`config.mk`:
```
export PLATFORM = ihp-sg13g2
export DESIGN_NAME = parking_lot_controller
export DESIGN_NICKNAME = d
export VERILOG_FILES = /design/src/rtl/parking_lot_controller.sv
export SDC_FILE = /design/constraint.sdc
export NUM_CORES = 1
export LEC_CHECK = 0
export ABC_AREA = 1
export BUFFER_PORTS_ARGS = -buffer_cell sg13g2_buf_4
export CAP_MARGIN = 20
export CORE_ASPECT_RATIO = 0.5
export CORE_UTILIZATION = 30
export CTS_CLUSTER_SIZE = 4
export DETAILED_ROUTE_END_ITERATION = 16
export PLACE_DENSITY = 0.51
export SLEW_MARGIN = 20
export SYNTH_ARGS = -nofsm -noshare
export SYNTH_HDL_FRONTEND = slang
export SYNTH_SLANG_ARGS = --single-unit
```
`constraint.sdc`:
```
create_clock -name clk -period 1.72 [get_ports clk]
set_input_delay 0.344 -clock clk [delete_from_list [all_inputs] [get_ports clk]]
set_output_delay 0.344 -clock clk [all_outputs]
set_load 0.1 [all_outputs]
```
`src/rtl/parking_lot_controller.sv`:
```
// Entry/exit sequencer for an 8-space lot: owns the occupancy map, arbitrates
// the shared barrier and holds gate_open for GATE_CYCLES cycles per served car.
module parking_lot_controller #(
    parameter int unsigned GATE_CYCLES = 4
) (
    input  logic       clk,
    input  logic       reset,
    input  logic       entry_req,
    input  logic       exit_req,
    input  logic [2:0] exit_number,
    output logic       entry_ack,
    output logic [2:0] entry_number,
    output logic       entry_reject,
    output logic       exit_ack,
    output logic       exit_error,
    output logic [7:0] exit_onehot,
    output logic       gate_open,
    output logic [7:0] occupancy,
    output logic [3:0] free_count,
    output logic       full,
    output logic       empty
);

    typedef enum logic [1:0] {
        IDLE       = 2'd0,
        ENTRY_GATE = 2'd1,
        EXIT_GATE  = 2'd2
    } state_t;

    state_t     state_q, state_d;
    logic [3:0] cnt_q, cnt_d;
    logic [7:0] occ_q, occ_d;
    logic       entry_ack_q, entry_ack_d;
    logic [2:0] entry_number_q, entry_number_d;
    logic       entry_reject_q, entry_reject_d;
    logic       exit_ack_q, exit_ack_d;
    logic       exit_error_q, exit_error_d;
    logic [7:0] exit_onehot_q, exit_onehot_d;
    logic       gate_open_q, gate_open_d;

    logic [2:0] free_slot;
    logic       slot_found;
    logic [3:0] free_cnt;

    // Lowest-index free space and free-space count, both straight from the map.
    always_comb begin
        free_slot  = '0;
        slot_found = 1'b0;
        free_cnt   = '0;
        for (int unsigned i = 0; i < 8; i++) begin
            if (!occ_q[i] && !slot_found) begin
                free_slot  = 3'(i);
                slot_found = 1'b1;
            end
            free_cnt = free_cnt + {3'b000, ~occ_q[i]};
        end
    end

    assign full       = (occ_q == '1);
    assign empty      = (occ_q == '0);
    assign free_count = free_cnt;

    always_comb begin
        state_d        = state_q;
        cnt_d          = cnt_q;
        occ_d          = occ_q;
        entry_ack_d    = 1'b0;
        entry_number_d = entry_number_q;
        entry_reject_d = 1'b0;
        exit_ack_d     = 1'b0;
        exit_error_d   = 1'b0;
        exit_onehot_d  = '0;
        gate_open_d    = 1'b0;

        unique case (state_q)
            IDLE: begin
                // Exit is checked first so a full lot can free a space before entry.
                if (exit_req) begin
                    if (occ_q[exit_number]) begin
                        occ_d[exit_number] = 1'b0;
                        exit_ack_d         = 1'b1;
                        exit_onehot_d      = 8'b0000_0001 << exit_number;
                        gate_open_d        = 1'b1;
                        cnt_d              = 4'(GATE_CYCLES - 1);
                        state_d            = EXIT_GATE;
                    end else begin
                        exit_error_d = 1'b1;
                    end
                end else if (entry_req) begin
                    if (!full) begin
                        occ_d[free_slot] = 1'b1;
                        entry_number_d   = free_slot;
                        entry_ack_d      = 1'b1;
                        gate_open_d      = 1'b1;
                        cnt_d            = 4'(GATE_CYCLES - 1);
                        state_d          = ENTRY_GATE;
                    end else begin
                        entry_reject_d = 1'b1;
                    end
                end
            end
            ENTRY_GATE, EXIT_GATE: begin
                if (cnt_q == '0) begin
                    state_d = IDLE;
                end else begin
                    cnt_d       = cnt_q - 4'd1;
                    gate_open_d = 1'b1;
                end
            end
            default: state_d = IDLE;
        endcase
    end

    always_ff @(posedge clk) begin
        if (reset) begin
            state_q        <= IDLE;
            cnt_q          <= '0;
            occ_q          <= '0;
            entry_ack_q    <= 1'b0;
            entry_number_q <= '0;
            entry_reject_q <= 1'b0;
            exit_ack_q     <= 1'b0;
            exit_error_q   <= 1'b0;
            exit_onehot_q  <= '0;
            gate_open_q    <= 1'b0;
        end else begin
            state_q        <= state_d;
            cnt_q          <= cnt_d;
            occ_q          <= occ_d;
            entry_ack_q    <= entry_ack_d;
            entry_number_q <= entry_number_d;
            entry_reject_q <= entry_reject_d;
            exit_ack_q     <= exit_ack_d;
            exit_error_q   <= exit_error_d;
            exit_onehot_q  <= exit_onehot_d;
            gate_open_q    <= gate_open_d;
        end
    end

    assign entry_ack    = entry_ack_q;
    assign entry_number = entry_number_q;
    assign entry_reject = entry_reject_q;
    assign exit_ack     = exit_ack_q;
    assign exit_error   = exit_error_q;
    assign exit_onehot  = exit_onehot_q;
    assign gate_open    = gate_open_q;
    assign occupancy    = occ_q;

endmodule

```
Yosys cells after proc, flatten, opt, wreduce, memory -nomap -nowiden
Cells that the tools add are included.
Storage, ports and cells
  register bits: 30
  latch bits: 0
  memory bits (writable): 0
  bits in read-only memories: 0
  bits of input ports: 7
  output and inout port bits: 30
  memories: 0
Cells by class
  add/subtract/negate cells: 8
  $mul: 0
  div/mod/pow operators: 0
  magnitude comparators: 4
  equality and inequality tests: 10
  shifts and indexed selects: 1
  muxes and demuxes: 44
  bitwise gates (word level): 16
  reductions and logical operators: 36
Operators with widths (count)
  $mux W8: 4
  $mux W4: 5
  $mux W1: 18
  $mux W3: 6
  $add A4 B1 Y4: 4
  $logic_not A1 Y1: 13
  $not A1 Y1: 13
  $reduce_and A4 Y1: 3
  $mux W2: 5
  $logic_and A1 B1 Y1: 9
  $ne A3 B3 Y1 const B: 3
  $and A8 B8 Y8: 1
  $eq A8 B8 Y1 const B: 1
  $logic_not A8 Y1: 1
  $lt A3 B4 Y1 const B: 2
  $not A8 Y8: 1
  $or A8 B8 Y8: 1
  $pmux W4 S2: 1
  $reduce_or A4 Y1: 2
  $shl A1 B3 Y8 const A: 1
  $demux W1 S3: 2
  $ge A3 B1 Y1 const B: 2
  $ne A2 B2 Y1 const B: 3
  $reduce_or A3 Y1: 2
  15 further kinds: 16

Depth between registers and ports, before layout
Gate-level depths: netlist of the first run.
  word-level depth: 29
  gate-level depth with buffers: 18

Least setup slack after synthesis of the first run
Ideal clock, no wire load.
  path type: reg-to-output
  from: register occ_q[1], in the netlist occupancy[1]
  to: output free_count[3]
  arrival time: 2.228 ns
  setup slack: -0.852 ns
  cell stages (with the launch flop): 16
  buffers on the path: 1
  cell sequence: dfrbpq_1 -> inv_1 -> nand2_2 -> nand2_1 -> nand2_1 -> nand3_1 -> nand2_1 -> nand2_2 -> nand2_1 -> nand2_1 -> nand3_1 -> nand2_2 -> nor2b_2 -> nand3_1 -> inv_1 -> buf_1
On the way
  longest elaborated chain between the ends: 8
Ends and longest elaborated chain
  from (decl): RTL line 32  | logic [7:0] occ_q, occ_d;
  from (signal assigned): RTL line 118  | occ_q <= '0;
  from (signal assigned): RTL line 129  | occ_q <= occ_d;
  $not A1 Y1: RTL line 55  | free_cnt = free_cnt + {3'b000, ~occ_q[i]};
  $add A1 B1 Y2: RTL line 55
  $add A2 B1 Y3: RTL line 55
  $add A3 B1 Y4: RTL line 55
  $add A4 B1 Y4 (4 in a row): RTL line 55
  to (decl): RTL line 19  | output logic [3:0] free_count,
No other way between the ends.

Worst setup path after layout of the first run
  from: register occ_q[0], in the netlist occupancy[0]
  to: output empty
On the way
  longest elaborated chain between the ends: 1
Ends and longest elaborated chain
  $logic_not A8 Y1: RTL line 60  | assign empty = (occ_q == '0);
  to (decl): RTL line 21  | output logic empty
No other way between the ends.

==> run_results.csv, run 1 <==
group,metric,value,unit
pwr,design_power_total,2.248,mW
synth,synthMuxAreaShare,0,%
sta,fin_worst_skew,2.849,ps
die,io_pins,37,
sta,period_share,108.9,%
critical_path,reg2reg_slack,180,ps
critical_path,required,1380,ps
pwr,switching_share,27.59,%
clock_network,cts_buffer_depth,2,
route,vias,1611,
die,dieWidth,177.4,um
grt,grt_start_max_net_pins,9,
pwr,pwr-share-seq,45.3,%
clock_network,htree_levels,3,
critical_path,rr_startpoint,"occupancy[1]",
final_layout,nets,319,
pwr,p_switching,0.6200,mW
pwr,peakVddDrop,4.850,mV
synth,synth_cell_types,26,
synth,synth_comb_area_leader,"simple AND/OR/NAND/NOR gates",
die,core_region_area,9667,um^2
sta,rsz0062_at_grt,"true",
critical_path,r2r_end,"cnt_q[3]",
sta,period_needed,1872,ps
final_layout,design_area,4367,um^2
pwr,p_int,1.627,mW
critical_path,worst_setup_path_start_kind,"flip-flop",
sta,fin_setup_tns,-668.2,ps
pwr,p_leak,353.0,nW
synth,ys_seq_area_share,48.30,%
final_layout,drive_gt1_share,30.91,%
synth,synth.ff_latch_count,30,
synth,synth.avg_cell_area,13.96,um^2
flow_run,drv_cap,0,
route,wirelength,6466,um
final_layout,synthToLayoutAreaGrowth,43.53,%
pwr,clkPwrFrac,28.5,%
critical_path,critPathMaxFanout,4,
synth,synth_cells,218,
synth,synth-compound-area-share,13.71,%
sta,max-slew-margin-rel,89.62,%
sta,drv_fanout,0,
grt,grt_pass1_wl,10430,um
die,taps,0,
synth,syn_area,3043,um^2
status,status,"complete, but fails checks",
route,route.detailed.drc,0,
critical_path,r2r_cells,16,
critical_path,worstPathArrival,1530,ps
clock_network,clk_latency,170,ps
grt,grt_pass1_vias,1641,
status,violations,"negative setup slack",
placement,routabilityCongestion,0.4517,
final_layout,fill_cells,614,
placement,dpl_cell_area,3935,um^2
die,initial_core_util,31.48,%
synth,synth_xor_area_share,1.908,%
sta,hold_viol,0,
die,die_h,106.2,um
clock_network,cts.sinks,30,
clock_network,cts-root-buf,"buf_8",
hold_path,min_from,"cnt_q[3]",
clock_network,cts_buffers,9,
sta,max_freq,534.0,MHz
pwr,powerDensity,514.7,nW/um^2
hold_path,worstHoldPathType,"reg -> reg",
synth,synthSimpleGateAreaFrac,28.68,%
hold_path,holdPathEnd,"cnt_q[3]",
placement,place.port_buffers,36,
final_layout,seq_area,1481,um^2
clock_network,cts_hold_buf,0,
clock_network,path_clk_slew,30,ps
clock_network,cts_tree,"built",
sta,setup_slack,-152.5,ps
hold_path,hold_depth,2,
grt,grt_remaining_overflow,0,
critical_path,cp-end-kind,"output port",
synth,ys_warn_count,1,
die,fp-row-count,18,
route,post_drt_wl_per_cell,20.40,um
route,avgViaCountPerCell,5.082,
pwr,power_frac_comb,26.2,%
route,drtIter0Drc,74,
final_layout,multi_input_area,1430,um^2
final_layout,diodes,0,
route,drtPass1Iterations,4,
sta,tightest_slew,260.4,ps
grt,grt_usage,5.127,%
sta,slew_violations,0,
placement,hpwl,5056,um
route,antenna_left,0,
die,dieArea,18850,um^2
placement,pre_cts_slack,-30.95,ps
critical_path,crit_type,"reg -> out",
sta,setup_viol,5,
sta,hold_ws,281.6,ps
grt,antenna_found_initial,0,
## worst max-delay path by stage
| stage | from | end | slack [ps] | cells past startpoint |
|---|---|---|---|---|
| after global placement | occupancy[1] | empty | 20 | 14 |
| final | occupancy[0] | empty | -150 | 14 |
| after detailed placement | occupancy[1] | empty | -30 | 14 |
| after global routing | occupancy[0] | empty | -330 | 14 |
| after floorplan | occupancy[0] | free_count[1] | -440 | 11 |
| after CTS | occupancy[0] | empty | -140 | 14 |
## synthesized netlist by cell type
cell,count,share of area [%]
nor4_1,2,0.72
nand4_1,2,0.72
a21oi_1,24,7.2
xnor2_1,2,0.95
a221oi_1,2,0.95
inv_1,30,5.4
tiehi,1,0.24
nor2b_2,1,0.42
nor3_2,2,1.1
dfrbpq_1,30,48
buf_1,3,0.72
nor2_1,22,5.2
nor2b_1,2,0.60
xor2_1,2,0.95
a21o_1,1,0.42
nor2_2,3,1.1
inv_2,1,0.24
nand3_1,16,4.8
nand2_2,9,3.2
inv_4,1,0.36
nor3_1,2,0.60
nand2_1,43,10
o21ai_1,11,3.3
buf_4,1,0.48
a21oi_2,1,0.48
a22oi_1,4,1.4
## worst max-delay path: stages (launching register included)
cell and delay [ps]:
dfrbpq_2 200, inv_2 40, nand2_2 50, nand3_1 120, nand3_1 100, nand3_1 150, nand3_1 100, nand2_2 70
nand2_2 40, nand2_2 60, nor2b_2 80, nand3_1 110, buf_2 110, inv_4 50, buf_16 90
## state kept, by name (all words and copies together), names as in the netlist
signal and flops:
gate_open 1, entry_ack 1, exit_error 1, cnt_q 4
state_q 2, entry_reject 1, exit_ack 1, occupancy 8
exit_onehot 8, entry_number 3
## cell usage in the layout (no fill, tap or decap), drive strengths merged, types with 4 or more instances in the layout
cell type  count
nor2          25
a22oi          4
a21oi         25
buf           72
nand2         52
nor3           4
o21ai         11
tiehi         30
inv           34
dfrbpq        30
nand3         16
## what timing repair did
action                     4_1_cts  5_1_grt
setup endpoints to repair        5        5
setup buffers                    6        2
gates cloned                     0        0
pin swaps                       12        6
gates resized for setup         11        5
## area by class of cell
cell class / count / share of cell area (%)
Sequential cell: 30 / 33.90
Multi-Input combinational cell: 151 / 32.74
Timing Repair Buffer: 58 / 17.82
Clock buffer: 14 / 5.692
Tie cell: 30 / 4.985
Inverter: 32 / 4.612
Clock inverter: 2 / 0.2493
## through the flow
step                      instances  util (%)
after global placement          294     40.71
after detailed placement        294     40.71
after CTS                       316     44.91
final                           317     45.18
after floorplan                 247         -
after global routing            317     45.18
## power by group through the flow
stage / clock network [mW] / registers (mW) / logic [mW]
after floorplan: 0 / 1.09 / 0.315
after detailed placement: 0 / 1.02 / 0.505
after CTS: 0.658 / 1.02 / 0.585
after global placement: 0 / 1.02 / 0.504
final: 0.641 / 1.02 / 0.589
after global routing: 0.700 / 1.02 / 0.636
## cells by family (layout without fill, tap and decap cells)
family	count (synthesis)	in the layout
compound gates	43	43
simple gates	104	104
other cells	1	30
flops	30	30
xor+xnor	4	4
buf+inv	36	106
## routing by layer
layer	wire length [um]	GRT usage [%]	share of wire [%]	vias up
Metal3	2974	8.711	46	31
Metal2	3316	12.22	51	686
Metal1	-	-	-	894
Metal4	175	0	2.7	0
Metal5	0	0	0	-
Note: power is estimated with default switching activity, not from simulation.
==> inputs of run 2 (changes only) <==
--- a/config.mk
+++ b/config.mk
@@ -13,6 +13,7 @@
 export CTS_CLUSTER_SIZE = 4
 export DETAILED_ROUTE_END_ITERATION = 16
 export PLACE_DENSITY = 0.51
+export SETUP_SLACK_MARGIN = 0.02
 export SLEW_MARGIN = 20
 export SYNTH_ARGS = -nofsm -noshare
 export SYNTH_HDL_FRONTEND = slang
==> run 2 against run 1 <==
  * The flow still finishes with violations (negative setup slack)
  * Largest cell class unchanged
  * Critical endpoint unchanged
  * Highest routed layer unchanged
  * Die area is the same
  * Register-to-register slack gained 40 ps
  * Routed wire length shrank 2.2%
==> run_results.csv, run 2 (synthesis gave the netlist of run 1 again) <==
group,metric,value,unit
sta,hold_viol,0,
final_layout,diodes,0,
die,core_region_area,9667,um^2
sta,setup_viol,5,
placement,hpwl,5016,um
placement,pre_cts_slack,-9.195,ps
critical_path,cp-end-kind,"output port",
sta,setup_slack,-128.9,ps
critical_path,crit_type,"reg -> out",
sta,hold_ws,280.1,ps
status,status,"complete, but fails checks",
die,dieArea,18850,um^2
route,antenna_left,0,
route,avgViaCountPerCell,5.028,
sta,fin_worst_skew,2.937,ps
grt,grt_usage,5.089,%
route,wirelength,6326,um
pwr,peakVddDrop,6.660,mV
critical_path,cp_common_cell,"nand2_2",
flow_run,drv_cap,0,
clock_network,cts-root-buf,"buf_8",
die,fp-row-count,18,
placement,routabilityCongestion,0.4482,
final_layout,synthToLayoutAreaGrowth,43.41,%
final_layout,fill_cells,618,
die,initial_core_util,31.48,%
route,vias,1589,
hold_path,worstHoldPathType,"reg -> reg",
grt,grt_pass1_wl,10380,um
critical_path,path_delay_family,"simple AND/OR/NAND/NOR gates",
placement,dpl.cell_count,294,
critical_path,worst_setup_path_start_kind,"flip-flop",
critical_path,required,1380,ps
critical_path,worstPathArrival,1500,ps
grt,grt_remaining_overflow,0,
sta,slew_violations,0,
die,die_h,106.2,um
clock_network,clk_latency,170,ps
clock_network,cts_buffers,9,
sta,drv_fanout,0,
clock_network,path_clk_slew,30,ps
clock_network,htree_levels,3,
final_layout,instances_no_fill,316,
sta,rsz0062_at_grt,"true",
critical_path,critPathSlowestCell,"dfrbpq_2",
die,taps,0,
grt,antenna_found_initial,0,
sta,max_freq,540.9,MHz
critical_path,critPathMaxFanout,4,
final_layout,nets,318,
clock_network,cts_hold_buf,0,
clock_network,cts_tree,"built",
status,violations,"negative setup slack",
critical_path,worst-path-buf-inv,4,
route,post_drt_wl_per_cell,20.02,um
clock_network,cts.sinks,30,
sta,period_share,107.5,%
final_layout,drive_gt1_share,31.01,%
final_layout,final_common_cell,"nand2_1",
final_layout,fin_util,45.14,%
critical_path,max_stage_delay,200,ps
die,dieWidth,177.4,um
final_layout,seq_area,1481,um^2
sta,max-slew-margin-rel,91.07,%
critical_path,crit_path_cell_trace,"inv_2 > nand2_2 > nand2_2 > nand2_2 > nand2_1 > nand2_2 > nand3_1 > nand2_1 > nand2_2 > nand3_1 > nand2_2 > nor2b_2 > nand3_1 > buf_2 > inv_4 > buf_16",
pwr,p_leak,355.1,nW
route,route.detailed.drc,0,
placement,dpl_cell_area,3941,um^2
grt,grt_start_max_net_pins,9,
sta,tightest_slew,223.9,ps
die,io_pins,37,
final_layout,multi_input_area,1433,um^2
grt,grt_pass1_vias,1686,
route,drtIter0Drc,59,
route,drtPass1Iterations,4,
sta,period_needed,1849,ps
pwr,powerDensity,514.2,nW/um^2
clock_network,cts_buffer_depth,2,
placement,place.port_buffers,36,
final_layout,design_area,4364,um^2
final_layout,final_cell_mix,"33 x nand2_1, 31 x buf_4, 30 x tiehi, 27 x inv_1, 24 x dfrbpq_1",
-- run 2: cell types whose count changed in the layout (fill, tap and decap cells not counted) --
cell / previous run / this run
buf_1: 23 / 22
nand2_1: 32 / 33
nand2_2: 20 / 19
nor3_1: 2 / 1
nor3_2: 2 / 3
-- run 2: metrics by stage --
step	total power, mW	setup TNS [ps]
floorplan	1.405	-7804
global placement	1.527	0
detailed placement	1.529	-17.69
CTS	2.259	-461.1
global route	2.348	-1077
finish	2.244	-484.5
-- run 2: worst paths after layout --
kind           startpoint       end  slack (ps)  cells past startpoint
max          occupancy[0]     empty        -130                     16
min              cnt_q[3]  cnt_q[3]         280                      2
min reg2reg      cnt_q[3]  cnt_q[3]         280                      2
max reg2reg  occupancy[1]  cnt_q[3]         220                     16
-- run 2: timing repair --
item	4_1_cts	5_1_grt
resized for setup	12	4
setup endpoints to repair	5	9
pin swaps	12	4
setup buffers	6	0
-- run 2: final cells by class --
cell class              count  area share, %
flip-flops and latches     30          33.93
clock inverters             2         0.2495
inverters                  32          4.615
repair buffers             57          17.67
clock buffers              14          5.696
tie cells                  30          4.990
multi-input cells         151          32.85
-- run 2: worst reg2reg max path, stage delays in order (launching register included) --
cell and delay (ps):
dfrbpq_2 210, nand2_2 70, buf_2 100, inv_4 30
nand2_2 50, nor2_2 80, nand2_2 80, nor3_2 110
nor2_1 70, inv_2 60, a21oi_2 80, o21ai_1 70
buf_2 140, nand2_2 80, nand2_2 40, nand2_2 40
nor2_2 40
-- run 2: per-layer routing --
metal	vias to the layer above	wire length (um)	GRT usage, %
Metal1	891	-	-
Metal2	684	3297	12.12
Metal3	14	2970	8.655
Metal4	0	57	0
Metal5	-	0	0
-- run 2: report_power, final --
part	switching (mW)	internal, mW	total, mW
Clock	0.224	0.419	0.643
Combinational	0.376	0.209	0.585
Sequential	0.0189	0.997	1.02
==> inputs of run 3 (changes only) <==
==> constraint.sdc (replaced) <==
create_clock -name clk -period 2 [get_ports clk]
set_input_delay 0.4 -clock clk [delete_from_list [all_inputs] [get_ports clk]]
set_output_delay 0.4 -clock clk [all_outputs]
set_load 0.1 [all_outputs]
==> run 3 against run 2 <==
  * Utilization down 1.2 points
  * Register-to-register slack better by 110 ps
  * Routed wire length up 0.28%
  * Worst hold slack worse by 3.5 ps
  * Sequential cell count unchanged
  * Global-route usage about the same
  * Critical path type unchanged
  * Sequential power down 14%
  * The flow now finishes without violations
  * First-iteration DRC count up 29%
  * Sequential share of layout area up 0.93 points
  * Critical path depth unchanged
  * Largest cell class unchanged
  * Cell area down 2.7%
  * Critical endpoint is now free_count[2]
  * Clock skew up 1.3 ps
==> run_results.csv, run 3 (synthesis gave the netlist of run 1 again) <==
group,metric,value,unit
grt,grt_remaining_overflow,0,
route,metal4_length,70,um
die,taps,0,
sta,slew_violations,0,
critical_path,critPathSlowestCell,"dfrbpq_2",
placement,place.port_buffers,36,
final_layout,nets,314,
final_layout,diodes,0,
sta,rsz0062_at_grt,"true",
hold_path,worstHoldPathType,"reg -> reg",
die,dieWidth,177.4,um
die,io_pins,37,
flow_run,drv_cap,0,
clock_network,cts_buffer_depth,2,
route,drtPass1Iterations,4,
critical_path,path_delay_family,"simple AND/OR/NAND/NOR gates",
clock_network,cts_hold_buf,0,
final_layout,design_area,4248,um^2
route,avgViaCountPerCell,4.997,
clock_network,cts.sinks,30,
final_layout,fin_util,43.94,%
sta,tightest_slew,309.8,ps
grt,grt_pass1_vias,1674,
final_layout,final_cell_mix,"36 x nand2_1, 31 x buf_4, 30 x tiehi, 27 x inv_1, 24 x dfrbpq_1",
pwr,peakVddDrop,4.826,mV
sta,fin_worst_skew,4.283,ps
critical_path,worst-path-buf-inv,2,
clock_network,cts-root-buf,"buf_8",
route,highest_layer,"Metal4",
grt,grt_pass1_wl,10320,um
critical_path,cp_common_cell,"nand2_2",
sta,period_share,96.73,%
critical_path,crit_type,"reg -> out",
critical_path,max_stage_delay,220,ps
critical_path,worst_setup_path_start_kind,"flip-flop",
critical_path,crit_path_cell_trace,"inv_4 > nand2_2 > nand3_1 > nand2_1 > nand2_2 > nand2_2 > nand2_2 > nand2_1 > nand2_2 > nand3_1 > nand2_2 > nor2b_2 > nand3_1 > nand2_1 > nand2_2 > buf_8",
route,antenna_left,0,
grt,antenna_found_initial,0,
route,wirelength,6344,um
final_layout,drive_gt1_share,27.88,%
sta,fin_setup_tns,0,ps
placement,hpwl,5007,um
placement,routabilityCongestion,0.4520,
placement,dpl_cell_area,3818,um^2
critical_path,required,1600,ps
sta,drv_fanout,0,
final_layout,synthToLayoutAreaGrowth,39.59,%
sta,period_needed,1935,ps
sta,setup_viol,0,
critical_path,critPathMaxFanout,5,
clock_network,htree_levels,3,
route,vias,1559,
critical_path,cp-end-kind,"output port",
die,core_region_area,9667,um^2
sta,max_freq,516.9,MHz
pwr,p_leak,356.0,nW
pwr,design_power_total,1.885,mW
route,wl_metal2,3341,um
clock_network,cts_buffers,9,
clock_network,clk_latency,170,ps
route,route.detailed.drc,0,
route,post_drt_wl_per_cell,20.33,um
final_layout,final_common_cell,"nand2_1",
grt,grt_start_max_net_pins,9,
die,fp-row-count,18,
die,die_h,106.2,um
sta,max-slew-margin-rel,87.65,%
sta,hold_ws,276.7,ps
clock_network,path_clk_slew,30,ps
critical_path,worstPathArrival,1530,ps
clock_network,cts_tree,"built",
die,initial_core_util,31.48,%
status,status,"complete, no violations",
grt,grt_usage,5.057,%
sta,hold_viol,0,
die,dieArea,18850,um^2
route,drtIter0Drc,76,
pwr,powerDensity,443.7,nW/um^2
route,metal3WireLength,2932,um
run 3: cell types whose count changed in the layout (fill, tap and decap cells not counted), moves of 3 or more:
cell	previous run	this run
buf_2	4	1
nand2_1	33	36
a21oi_1	19	22
nand2_2	19	16
a21oi_2	6	3
run 3: cell type report:
class                           count  area [um^2]
Timing Repair Buffer               53        693.1
Sequential cell                    30         1481
Tie cell                           30        217.7
Clock buffer                       14        248.6
Inverter                           32        201.4
Clock inverter                      2        10.89
Fill cell                         637         5420
Multi-Input combinational cell    151         1395
run 3: final timing paths:
| kind | startpoint | end | slack [ps] | depth (start not counted) |
|---|---|---|---|---|
| max reg2reg | occupancy[0] | occupancy[1] | 330 | 15 |
| max | occupancy[0] | free_count[2] | 70 | 16 |
| min | cnt_q[3] | cnt_q[3] | 280 | 2 |
| min reg2reg | cnt_q[3] | cnt_q[3] | 280 | 2 |
run 3: timing repair:
item	in CTS	in global routing
setup buffers	7	6
setup endpoints to repair	3	4
pin swaps	6	9
gates resized for setup	2	11
run 3: stage by stage:
step | std cells | setup slack, ps
after global placement | 283 | 171.5
after CTS | 306 | 23.10
after floorplan | 247 | -213.6
final | 312 | 65.35
after detailed placement | 283 | 155.2
after global routing | 312 | -104.5
run 3: per-layer routing:
layer	global-route usage, %	vias up
Metal5	0	-
Metal4	0	0
Metal3	8.711	13
Metal2	11.89	661
Metal1	-	885
run 3: worst reg2reg max path: cells and delay by family (launching register included):
kind | cells | stage delay (ps)
buffers and inverters | 5 | 430
flip-flops | 1 | 220
AND/OR/NAND/NOR | 6 | 570
AO/OA/AOI/OAI | 4 | 330
run 3: where the power goes:
part | switching, mW | internal (mW)
combinational | 0.311 | 0.150
clock | 0.187 | 0.360
sequential | 0.0185 | 0.858
total | 0.516 | 1.37
